`src/rtl/font_writer_pkg.sv`:
```
// Shared constants, FSM encoding and helper functions for the font writer.
// The FW_BG_CLEAR_EN macro (see font_writer.sv) selects opaque-background drawing.
package font_writer_pkg;

  localparam int SCREEN_W   = 320;
  localparam int SCREEN_H   = 240;
  localparam int TEXT_COLS  = 40;
  localparam int TEXT_ROWS  = 30;
  localparam int GLYPH_SIZE = 8;
  localparam int FB_ADDR_W  = $clog2(SCREEN_W * SCREEN_H);
  localparam logic [5:0] DELIM_CODE = 6'd63;

  typedef enum logic [2:0] {
    ST_IDLE  = 3'd0,
    ST_FETCH = 3'd1,
    ST_LOAD  = 3'd2,
    ST_PIXEL = 3'd3,
    ST_DONE  = 3'd4
  } fw_state_t;

  // Glyph table contents: code 0 is blank, code 1 is two vertical bars.
  function automatic logic [7:0] glyph_row(input logic [5:0] code, input logic [2:0] row);
    logic [7:0] row_bits;
    if (code == 6'd0) begin
      row_bits = 8'h00;
    end else if (code == 6'd1) begin
      row_bits = 8'h81;
    end else begin
      row_bits = ({2'b00, code} * 8'd29) + ({5'b00000, row} * 8'd53) + 8'd7;
    end
    return row_bits;
  endfunction

  function automatic logic [16:0] pixel_addr(input logic [5:0] cx, input logic [4:0] cy,
                                             input logic [2:0] row, input logic [2:0] col);
    logic [16:0] py;
    logic [16:0] px;
    py = {9'd0, cy, 3'd0} + {14'd0, row};
    px = {8'd0, cx, 3'd0} + {14'd0, col};
    return (py * 17'(SCREEN_W)) + px;
  endfunction

endpackage

```
`src/rtl/font_rom.sv`:
```
// 512x8 glyph table addressed by {code,row}, one-cycle registered output.
module font_rom
  import font_writer_pkg::*;
(
  input  logic       clk,
  input  logic [8:0] addr,
  output logic [7:0] data
);

  // Registered table read.
  always_ff @(posedge clk) begin
    data <= glyph_row(addr[8:3], addr[2:0]);
  end

endmodule

```
`src/rtl/font_writer.sv`:
```
// Draws one 8x8 glyph into a 320x240 1-bit frame buffer at the text cursor.
// Define FW_BG_CLEAR_EN to also write background (0) pixels; timing is unchanged.
module font_writer
  import font_writer_pkg::*;
(
  input  logic                 Clock,
  input  logic                 Reset,
  input  logic                 FWStart,
  input  logic [5:0]           CharNumber,
  input  logic                 FWColor,
  input  logic                 CursorSet,
  input  logic [5:0]           CursorX,
  input  logic [4:0]           CursorY,
  output logic                 FWEnd,
  output logic                 Busy,
  output logic                 FBWrite,
  output logic [FB_ADDR_W-1:0] FBAddr,
  output logic                 FBData,
  input  logic                 FBAck
);

`ifdef FW_BG_CLEAR_EN
  localparam logic BG_CLEAR = 1'b1;
`else
  localparam logic BG_CLEAR = 1'b0;
`endif

  fw_state_t   state_r;
  logic [5:0]  code_r;
  logic        color_r;
  logic [2:0]  row_r;
  logic [2:0]  col_r;
  logic [7:0]  bits_r;
  logic [5:0]  cur_x_r;
  logic [4:0]  cur_y_r;

  logic [8:0]  rom_addr_s;
  logic [7:0]  rom_data_s;
  logic [2:0]  nxt_col_s;
  logic [7:0]  nxt_bits_s;
  logic        nxt_bit_s;
  logic        nxt_wr_s;
  logic        nxt_data_s;
  logic [16:0] nxt_addr_s;
  logic        pixel_done_s;

  assign rom_addr_s = {code_r, row_r};

  font_rom u_rom (
    .clk  (Clock),
    .addr (rom_addr_s),
    .data (rom_data_s)
  );

  // Next pixel to present: column 0 straight from the ROM in LOAD, else col+1 from the latched row.
  always_comb begin
    nxt_col_s  = 3'd0;
    nxt_bits_s = 8'h00;
    if (state_r == ST_LOAD) begin
      nxt_col_s  = 3'd0;
      nxt_bits_s = rom_data_s;
    end else begin
      nxt_col_s  = col_r + 3'd1;
      nxt_bits_s = bits_r;
    end
    nxt_bit_s    = nxt_bits_s[3'd7 - nxt_col_s];
    nxt_wr_s     = nxt_bit_s | BG_CLEAR;
    nxt_data_s   = nxt_bit_s & color_r;
    nxt_addr_s   = pixel_addr(cur_x_r, cur_y_r, row_r, nxt_col_s);
    pixel_done_s = ~FBWrite | FBAck;
  end

  // Glyph FSM with registered frame-buffer handshake and status outputs.
  always_ff @(posedge Clock) begin
    if (Reset) begin
      state_r <= ST_IDLE;
      code_r  <= 6'd0;
      color_r <= 1'b0;
      row_r   <= 3'd0;
      col_r   <= 3'd0;
      bits_r  <= 8'h00;
      cur_x_r <= 6'd0;
      cur_y_r <= 5'd0;
      FWEnd   <= 1'b0;
      Busy    <= 1'b0;
      FBWrite <= 1'b0;
      FBAddr  <= '0;
      FBData  <= 1'b0;
    end else begin
      case (state_r)
        ST_IDLE: begin
          FWEnd <= 1'b0;
          if (CursorSet) begin
            cur_x_r <= CursorX;
            cur_y_r <= CursorY;
          end
          if (FWStart) begin
            code_r  <= CharNumber;
            color_r <= FWColor;
            row_r   <= 3'd0;
            Busy    <= 1'b1;
            state_r <= ST_FETCH;
          end
        end
        ST_FETCH: begin
          if (code_r == DELIM_CODE) begin
            FWEnd   <= 1'b1;
            state_r <= ST_DONE;
          end else begin
            state_r <= ST_LOAD;
          end
        end
        ST_LOAD: begin
          bits_r  <= rom_data_s;
          col_r   <= nxt_col_s;
          FBWrite <= nxt_wr_s;
          FBAddr  <= nxt_addr_s;
          FBData  <= nxt_data_s;
          state_r <= ST_PIXEL;
        end
        ST_PIXEL: begin
          if (pixel_done_s) begin
            if (col_r != 3'(GLYPH_SIZE - 1)) begin
              col_r   <= nxt_col_s;
              FBWrite <= nxt_wr_s;
              FBAddr  <= nxt_addr_s;
              FBData  <= nxt_data_s;
            end else begin
              FBWrite <= 1'b0;
              if (row_r != 3'(GLYPH_SIZE - 1)) begin
                row_r   <= row_r + 3'd1;
                state_r <= ST_FETCH;
              end else begin
                FWEnd   <= 1'b1;
                state_r <= ST_DONE;
              end
            end
          end
        end
        ST_DONE: begin
          FWEnd   <= 1'b0;
          Busy    <= 1'b0;
          state_r <= ST_IDLE;
          // The delimiter code never moves the cursor.
          if (code_r != DELIM_CODE) begin
            if (cur_x_r == 6'(TEXT_COLS - 1)) begin
              cur_x_r <= 6'd0;
              cur_y_r <= (cur_y_r == 5'(TEXT_ROWS - 1)) ? 5'd0 : cur_y_r + 5'd1;
            end else begin
              cur_x_r <= cur_x_r + 6'd1;
            end
          end
        end
        default: begin
          FWEnd   <= 1'b0;
          Busy    <= 1'b0;
          FBWrite <= 1'b0;
          state_r <= ST_IDLE;
        end
      endcase
    end
  end

endmodule

```
`config.mk`:
```
export PLATFORM = ihp-sg13g2
export DESIGN_NAME = font_writer
export DESIGN_NICKNAME = d
export VERILOG_FILES = /design/src/rtl/font_writer_pkg.sv /design/src/rtl/font_rom.sv /design/src/rtl/font_writer.sv
export SDC_FILE = /design/constraint.sdc
export NUM_CORES = 1
export LEC_CHECK = 0
export CAP_MARGIN = 10
export CORE_ASPECT_RATIO = 1.25
export CORE_MARGIN = 20
export CORE_UTILIZATION = 48
export DETAILED_ROUTE_END_ITERATION = 12
export DONT_BUFFER_PORTS = 1
export SYNTH_ARGS = -nofsm -noshare
export SYNTH_HDL_FRONTEND = slang
export SYNTH_HIERARCHICAL = 1
export SYNTH_SLANG_ARGS = --single-unit
```
`constraint.sdc`:
```
create_clock -name Clock -period 3.6 [get_ports Clock]
set_input_delay 0.36 -clock Clock [delete_from_list [all_inputs] [get_ports Clock]]
set_output_delay 0.36 -clock Clock [all_outputs]
set_load 0.005 [all_outputs]
```
==> results of run 1 <==
==> report_power, final <==
group | internal [µW] | switching (µW)
registers | 1010 | 36.9
clock network | 666 | 259
logic | 143 | 208
==> registers in the layout, summed over array words and instances (netlist names) <==
register	flops
Busy	1
FBAddr	17
FBData	1
FBWrite	1
FWEnd	1
bits_r	8
code_r	6
color_r	1
cur_x_r	6
cur_y_r	5
row_r	3
state_r	3
u_rom/data	8
==> cell type report <==
| type | count | area [µm²] | share of cell area [%] |
|---|---|---|---|
| tie cells | 61 | 443 | 4.40 |
| multi-input cells | 542 | 5350 | 53.2 |
| flip-flops and latches | 61 | 2990 | 29.7 |
| clock inverters | 3 | 16.3 | 0.162 |
| inverters | 18 | 98.0 | 0.975 |
| repair buffers | 56 | 406 | 4.04 |
| clock buffers | 17 | 749 | 7.45 |
==> cells in the final DEF, fill, tap and decap left out, types with 10 or more instances in the layout <==
master	n
nor2b_1	21
dfrbpq_1	61
nor3_1	24
xor2_1	21
nand2b_1	13
xnor2_1	36
tiehi	61
buf_1	56
nor2_1	63
a22oi_1	16
a21o_1	14
nand3_1	35
and3_1	10
mux2_1	10
and2_1	20
o21ai_1	52
nand2_1	90
buf_16	16
inv_1	21
a21oi_1	74
==> cell usage after synthesis (4+ instances only) <==
master    number
nand2_1       90
a21oi_1       74
nor2_1        63
dfrbpq_1      61
o21ai_1       52
xnor2_1       36
nand3_1       35
buf_1         34
nor3_1        24
nor2b_1       21
xor2_1        21
and2_1        20
inv_1         18
a22oi_1       16
buf_2         15
a21o_1        14
nand2b_1      13
and3_1        10
mux2_1        10
a221oi_1       8
nand3b_1       8
or2_1          7
nor4_1         6
nand4_1        4
==> logic make-up (layout without fill, tap and decap cells) <==
kind of cell	count (synthesis)	after routing	synth area share, %
multiplexers	12	12	2.85
other	2	61	0.161
flip-flops	61	61	33.1
buffers and inverters	74	94	7.57
XOR/XNOR	57	57	9.15
AND/OR/NAND/NOR	308	308	29.2
AO/OA/AOI/OAI	165	165	18.0
==> routing by layer <==
metal | track usage, % | vias to the layer above
Metal1 | - | 2456
Metal2 | 23.2 | 2186
Metal3 | 10.5 | 194
Metal4 | 0.411 | 0
Metal5 | 0 | -
==> how the worst max path moves through the flow <==
| stage | from | end | slack, ns | cells after the start |
|---|---|---|---|---|
| 2_1_floorplan | row_r[1]$_SDFFE_PP0P_ | u_rom/data[7]$_SDFF_PP0_ | 1.86 | 11 |
| 3_3_place_gp | row_r[1]$_SDFFE_PP0P_ | u_rom/data[7]$_SDFF_PP0_ | 1.51 | 11 |
| 3_5_place_dp | row_r[0]$_SDFFE_PP0P_ | FBAddr[15]$_SDFFE_PP0P_ | 1.42 | 12 |
| 4_1_cts | row_r[0]$_SDFFE_PP0P_ | FBAddr[15]$_SDFFE_PP0P_ | 1.41 | 12 |
| 5_1_grt | row_r[1]$_SDFFE_PP0P_ | u_rom/data[7]$_SDFF_PP0_ | 1.24 | 12 |
| 6_report | row_r[0]$_SDFFE_PP0P_ | FBAddr[15]$_SDFFE_PP0P_ | 1.38 | 12 |
==> stage by stage <==
stage	utilization (%)	hold WS (ns)	total power, µW
finish	55.7	0.124	2320
global route	55.7	0.109	2420
CTS	55.7	0.127	2340
detailed placement	51.5	0.270	1400
global placement	51.5	0.268	1400
floorplan	-	0.263	1340
==> run metrics, run 1 <==
vias in the first global route about 4.4k; WL Metal4 approximately 1.2 mm; RSZ-0062 raised after global routing false; Worst-Margin Slew approximately 0.80 ns; worst skew pair latency 0.30 ns; failing checks max-fanout violations; CP peak stage delay 0.23 ns; Post-Synthesis Cells ~680; grt ovf 0; Top Layer Used Metal4; Synth Area per Inst roughly 13 µm²; Synth Register Bits a little over 60; input/output buffers 0; Buf+Inv Stages, Crit Path 5; Post-CTS Setup Inserts 0; slowest stage cell, crit path dfrbpq_1; DRT antenna net count 0; DP Worst Slack approximately 1.4 ns; Tcrit/Tclk final between 60% and 70%; # H-tree levels 4; Fin Setup TNS 0 ns; nature of the critical path startpoint flip-flop; outcome complete, but fails checks; Filler Cell Count roughly 1.0k; max-cap check violation count 0; Required @ worst endpoint 3.77 ns; n_taps 0; Residual DRC 0; Yosys top cell area share between 30% and 40%; CP dominant cell by count buf_1; Ant. Diodes 0; Metal3 Wirelength ~7 mm; share of cells above drive strength 1 under 10%; I/O pin count 44; Setup Skew 0.0115 ns; Worst R2R Setup Slack ~1.4 ns; Hold Crit Start Reset; leakage dissipation roughly 0.54 µW; worst-path fanout max 8; hold crit path type in2reg; fin cells approximately 760; largest net degree at the start of global routing 52; Synth area leader dfrbpq_1; top_reg_cell synth dfrbpq_1; Initial Util around 50%; Detailed Route Iter0 Violations just over 400; gr usage total around 8%; reg-to-reg critical path startpoint row_r[0]$_SDFFE_PP0P_; fin crit period 2.22 ns; detailed-router iteration count before antenna repair 4; fin nets between 700 and 800; die width around 160 µm; core area 18,000 µm²; slew margin rel. just under 70%; critical path type reg2reg; Die H between 150 and 200 µm; WL/cell ~24 µm; CTS resizes 0; clock transition at the registers of the reported paths around 0.03 ns; top post-synthesis cells by area dfrbpq_1, a21oi_1, nand2_1, xnor2_1, o21ai_1; placed cells between 700 and 800; vias per inst approximately 6.4; number of clock sinks 61; Clock Tree Buf Depth 2; max-slew violations 0; initial antenna violation count 0; GPL Wtd Cong roughly 0.48; total CTS buffers 17; Hold Buf Count CTS 0; routed wire length between 15 and 20 mm; Area growth, synth to finish 11.2%; max-fanout violation count 1; reg2reg end FBAddr[15]$_SDFFE_PP0P_; wl on Metal2 about 10 mm; VDD IR max 6330 µV; Final setup violation count 0; worst setup margin between 1 and 1.5 ns; f_max approximately 0.45 GHz; WP data arrival roughly 2.4 ns; worst reg-to-reg path cell count 12; Ys Warns 4; hold-critical path endpoint FBAddr[7]$_SDFFE_PP0P_; Std-Cell Rows 39; sequential-to-total area share from yosys stat roughly a third; CP top delay family buffers and inverters; TritonCTS clock tree built; count of cell types in the netlist 35; Die Area ~31,000 µm²; root buffer cell buf_8; PD cells roughly 230 nW/µm²; hold path cells 1; Final Cell Area ~10,000 µm²; via count 4,836; Final Hold Vio Count 0; post-DP HPWL between 10 and 15 mm; endpoint type of the worst setup path flip-flop; Area after DPL 9290 µm²; first-pass GRT wire length about 29 mm; worst path cell trace buf_1 -> buf_1 -> buf_1 -> buf_1 -> buf_1 -> and3_1 -> a221oi_1 -> nor4_1 -> xnor2_1 -> nor4_2 -> xor2_1 -> a21oi_1; Mapped Area between 9000 and 10,000 µm²
(Power assumes the default switching activity.)
==> run 2: changes to the inputs <==
==> constraint.sdc (replaced) <==
create_clock -name Clock -period 2.2 [get_ports Clock]
set_input_delay 0.22 -clock Clock [delete_from_list [all_inputs] [get_ports Clock]]
set_output_delay 0.22 -clock Clock [all_outputs]
set_load 0.005 [all_outputs]
==> run 2 against run 1 <==
Setup slack got worse by 1.1 ns. Fmax is 16% higher. The flow finishes with violations (negative hold slack, max-fanout violations). Clock skew shrank 0.0050 ns.
==> run metrics, run 2 (synthesized netlist as in run 1, its figures left out) <==
register area about 3000 µm²; reg-to-reg critical path startpoint row_r[1]$_SDFFE_PP0P_; multi-input logic area between 5000 and 6000 µm²; n_taps 0; max-slew violations 0; Area after DPL roughly 9300 µm²; VDD IR max around 6500 µV; Area growth, synth to finish 12.6%; largest net degree at the start of global routing 37; slew margin rel. roughly 86%; commonest non-fill, non-tap cell in the layout nand2_1; vias in the first global route about 4.5k; Final Hold Vio Count 9; outcome complete, but fails checks; Die Area approximately 31,000 µm²; hold crit path type in2reg; leakage dissipation 0.536 µW; Residual DRC 0; Core Util, Final 56.4%; I/O pin count 44; Post-CTS Setup Inserts 0; Detailed Route Iter0 Violations roughly 270; via count approximately 5k; Final Cell Area between 10,000 and 15,000 µm²; detailed-router iteration count before antenna repair 4; fin crit period 1.91 ns; Initial Util 50.1%; worst-path fanout max 8; nature of the critical path startpoint flip-flop; Filler Cell Count between 1k and 1.5k; initial antenna violation count 0; f_max 0.524 GHz; most frequent cells in the layout nand2_1, a21oi_1, nor2_1; Metal3 Use GR ~11%; die width 163 µm; fin nets 789; grt Metal4 use less than 1%; root buffer cell buf_8; WP data arrival 2.08 ns; final hold slack -0.00936 ns; worst setup path start row_r[1]$_SDFFE_PP0P_; Final setup violation count 0; first-pass GRT wire length 29.9 mm; Tcrit/Tclk final between 80% and 90%; placed cells ~740; fin cells about 770; Setup Skew ~0.0064 ns; GPL Wtd Cong around 0.48; share of cells above drive strength 1 between 2 and 3%; DRT antenna net count 0; worst skew pair latency just under 0.3 ns; critical path type reg2reg; Reg with most FFs FBAddr; Worst R2R Setup Slack around 0.29 ns; endpoint type of the worst setup path flip-flop; failing checks negative hold slack, max-fanout violations; post-DP HPWL around 15 mm; max-fanout violation count 2; total CTS buffers 17; gr usage total between 8 and 9%; Ant. Diodes 0; TritonCTS clock tree built; crit path to FBAddr[15]$_SDFFE_PP0P_; Die H between 150 and 200 µm; worst reg-to-reg path cell count 9; reg2reg end FBAddr[15]$_SDFFE_PP0P_; routed wire length between 15 and 20 mm; Largest register FFs 17; Clock Tree Buf Depth 2; Hold Crit Start Reset; core area roughly 18,000 µm²; # H-tree levels 4; max-cap check violation count 0; grt ovf 0; PD cells between 300 and 400 nW/µm²; Worst-Margin Slew 0.359 ns; WL/cell around 25 µm; Metal2 Track Usage GR a little under a quarter; Std-Cell Rows 39; RSZ-0062 raised after global routing false; input/output buffers 0; number of clock sinks between 60 and 70; Required @ worst endpoint approximately 2.4 ns; busiest grt layer Metal2; top flop regs FBAddr (17), bits_r (8), u_rom/data (8); vias per inst roughly 6.4; clock transition at the registers of the reported paths about 0.03 ns; Fin Setup TNS 0 ns
run 2: critical path: stages, from the launching register on:
cell	delay (ns)
dfrbpq_1	0.27
buf_2	0.16
buf_1	0.16
xor2_1	0.20
nand3_1	0.12
nand3_1	0.09
nand4_1	0.32
nor4_2	0.25
xor2_1	0.15
a21oi_1	0.07
run 2: what timing repair did:
item,CTS,global route
hold endpoints to repair,7,11
resized for setup,0,0
hold buffers,4,2
run 2: worst min path at each step:
stage / end / depth (start not counted)
after global placement: bits_r[6]$_SDFF_PP0_ / 2
after global routing: code_r[3]$_SDFFE_PP0P_ / 1
after floorplan: bits_r[3]$_SDFF_PP0_ / 2
after CTS: bits_r[1]$_SDFF_PP0_ / 1
final: code_r[3]$_SDFFE_PP0P_ / 1
after detailed placement: bits_r[5]$_SDFF_PP0_ / 2
run 2: stage by stage:
stage | total power (µW) | worst slack (ns) | hold WS (ns)
after global routing | 3970 | 0.133 | 0.000529
after detailed placement | 2300 | 0.281 | 0.272
after floorplan | 2190 | 0.461 | 0.263
final | 3820 | 0.290 | -0.00936
after CTS | 3830 | 0.274 | 0.00507
after global placement | 2290 | 0.385 | 0.270
run 2: power by group:
part / internal (µW) / switching (µW) / total, µW
Clock: 1090 / 423 / 1510
Sequential: 1660 / 61.4 / 1720
Combinational: 240 / 350 / 591
Total: 2980 / 835 / 3820
run 2: final cells by class:
cell class,instances,area share (%)
timing repair buffer,65,5.21
sequential,61,29.4
multi-input combinational,542,52.6
clock inverter,3,0.160
inverter,18,0.963
clock buffer,17,7.36
tie,61,4.35
run 2: per-layer routing:
metal | part of all wire (%) | wire length, µm
Metal2 | 56 | 10800
Metal3 | 38 | 7230
Metal4 | 5.9 | 1130
Metal5 | 0 | 0
==> run 3: changes to the inputs <==
--- a/config.mk
+++ b/config.mk
@@ -11,6 +11,7 @@
 export CORE_UTILIZATION = 48
 export DETAILED_ROUTE_END_ITERATION = 12
 export DONT_BUFFER_PORTS = 1
+export PLACE_DENSITY = 0.71
 export SYNTH_ARGS = -nofsm -noshare
 export SYNTH_HDL_FRONTEND = slang
 export SYNTH_HIERARCHICAL = 1
==> run 3 against run 2 <==
The flow finishes with violations (max-fanout violations). Clock power barely moved. Global-route usage fell by 0.14 points. Cell count rose by 1.0%. Design area rose by 0.55%. Via count rose by 1.5%. First-iteration DRC count rose by 87%. Critical endpoint is now u_rom/data[7]$_SDFF_PP0_. Largest power group unchanged.
==> run metrics, run 3 (synthesized netlist as in run 1, its figures left out) <==
Die Area about 31,000 µm²; Detailed Route Iter0 Violations between 500 and 600; outcome complete, but fails checks; CP dominant cell by count xnor2_1; Metal3 Wirelength ~7.4 mm; path length in cells of the critical path 11; Worst R2R Setup Slack between 0.2 and 0.3 ns; PD cells roughly 380 nW/µm²; Final setup violation count 0; DRT antenna net count 0; worst path cell trace buf_2 -> buf_1 -> nand2_1 -> xnor2_1 -> o21ai_1 -> nand3_1 -> and3_1 -> nor3_1 -> xnor2_1 -> xnor2_1 -> mux2_1; vias in the first global route about 4.5k; fin nets about 800; Std-Cell Rows 39; Final Hold Vio Count 0; Clock Tree Buf Depth 2; leakage dissipation between 0.5 and 0.6 µW; WL Metal4 1.40 mm; worst-path fanout max 8; clock transition at the registers of the reported paths ~0.03 ns; slew margin rel. approximately 80%; top flop regs FBAddr (17), bits_r (8), u_rom/data (8); Post-CTS Setup Inserts 0; Final Cell Area between 10,000 and 15,000 µm²; Flop pwr share 44.8%; routed wire length around 19 mm; nature of the critical path startpoint flip-flop; endpoint type of the worst setup path flip-flop; hold crit path type in2reg; DP Worst Slack 0.332 ns; worst setup path start row_r[0]$_SDFFE_PP0P_; max-fanout violation count 1; die width ~160 µm; first-pass GRT wire length roughly 29 mm; Tcrit/Tclk final 87.2%; Required @ worst endpoint ~2.4 ns; gr usage total 8.20%; largest net degree at the start of global routing 22; grt ovf 0; root buffer cell buf_8; CP peak stage delay 0.21 ns; most frequent cells in the layout nand2_1, a21oi_1, buf_1; f_max about 0.52 GHz; Initial Util roughly 50%; critical path type reg2reg; share of cells above drive strength 1 under 10%; VDD IR max around 6200 µV; n_taps 0; via count between 4k and 5k; reg-to-reg critical path startpoint row_r[0]$_SDFFE_PP0P_; worst reg-to-reg path cell count 11; vias per inst between 6 and 7; I/O pin count 44; TritonCTS clock tree built; initial antenna violation count 0; crit path to u_rom/data[7]$_SDFF_PP0_; Comb pwr share between 10% and 20%; max-slew violations 0; Area after DPL around 9300 µm²; # H-tree levels 4; reg2reg end u_rom/data[7]$_SDFF_PP0_; Residual DRC 0; clock network fraction of design power a little under 40%; core area between 15,000 and 20,000 µm²; NetSw roughly 850 µW; Setup Skew roughly 0.0065 ns; RSZ-0062 raised after global routing false; max-cap check violation count 0; worst setup margin 0.282 ns; worst skew pair latency roughly 0.3 ns; final hold slack between 0.03 and 0.04 ns; Int Pwr 2990 µW; Reg with most FFs FBAddr; WP data arrival about 2.1 ns; Fin Setup TNS 0 ns; wl on Metal2 around 11 mm; slowest stage cell, crit path dfrbpq_1; input/output buffers 0; detailed-router iteration count before antenna repair 5; number of clock sinks a little over 60; commonest non-fill, non-tap cell in the layout nand2_1; GPL Wtd Cong 0.477; fin crit period 1.92 ns; total CTS buffers 17; switching part of the total power between 20 and 25%; CP top delay family simple AND/OR/NAND/NOR gates; CTS resizes 0; Worst-Margin Slew 0.525 ns; Die H around 190 µm; Buf+Inv Stages, Crit Path 2; Ant. Diodes 0; Hold Buf Count CTS 3; WL/cell roughly 25 µm; failing checks max-fanout violations; post-DP HPWL 14.4 mm; Largest register FFs 17; Area growth, synth to finish 13.2%
==> run 3: changes by cell type in the layout (fill, tap and decap cells not counted), sizes merged <==
cell | previous run | this run
buf | 76 | 84
==> run 3: power groups by stage <==
stage / clock network [µW] / logic (µW) / registers [µW]
global placement: 0 / 551 / 1730
finish: 1520 / 597 / 1720
detailed placement: 0 / 567 / 1730
floorplan: 0 / 489 / 1700
CTS: 1540 / 581 / 1720
global route: 1590 / 658 / 1730
==> run 3: worst min path at each step <==
stage	startpoint	endpoint	slack [ns]	depth (start not counted)
after floorplan	u_rom/data[3]$_SDFF_PP0_	bits_r[3]$_SDFF_PP0_	0.26	2
after global placement	u_rom/data[1]$_SDFF_PP0_	bits_r[1]$_SDFF_PP0_	0.26	2
after detailed placement	u_rom/data[6]$_SDFF_PP0_	bits_r[6]$_SDFF_PP0_	0.27	2
after CTS	Reset	state_r[1]$_SDFFE_PP0P_	0.0006	1
after global routing	CharNumber[5]	code_r[5]$_SDFFE_PP0P_	0.02	2
final	CharNumber[5]	code_r[5]$_SDFFE_PP0P_	0.03	2
==> run 3: layout make-up <==
class | instances | area, µm²
Timing Repair Buffer | 73 | 586
Fill cell | 1007 | 7810
Clock buffer | 17 | 749
Clock inverter | 3 | 16.3
Inverter | 18 | 98.0
Sequential cell | 61 | 2990
Tie cell | 61 | 443
Multi-Input combinational cell | 542 | 5350
==> run 3: stage by stage <==
stage	cells	utilization [%]	power [µW]
2_1_floorplan	738	-	2190
3_3_place_gp	744	51.7	2280
3_5_place_dp	744	51.7	2300
4_1_cts	767	56.2	3840
5_1_grt	775	56.7	3980
6_report	775	56.7	3840
==> run 3: routing by layer <==
layer	track usage [%]	vias up	share of wire, %
Metal1	-	2504	-
Metal2	23.5	2238	55
Metal3	10.7	238	38
Metal4	0.235	2	7.2
Metal5	0	-	0.015
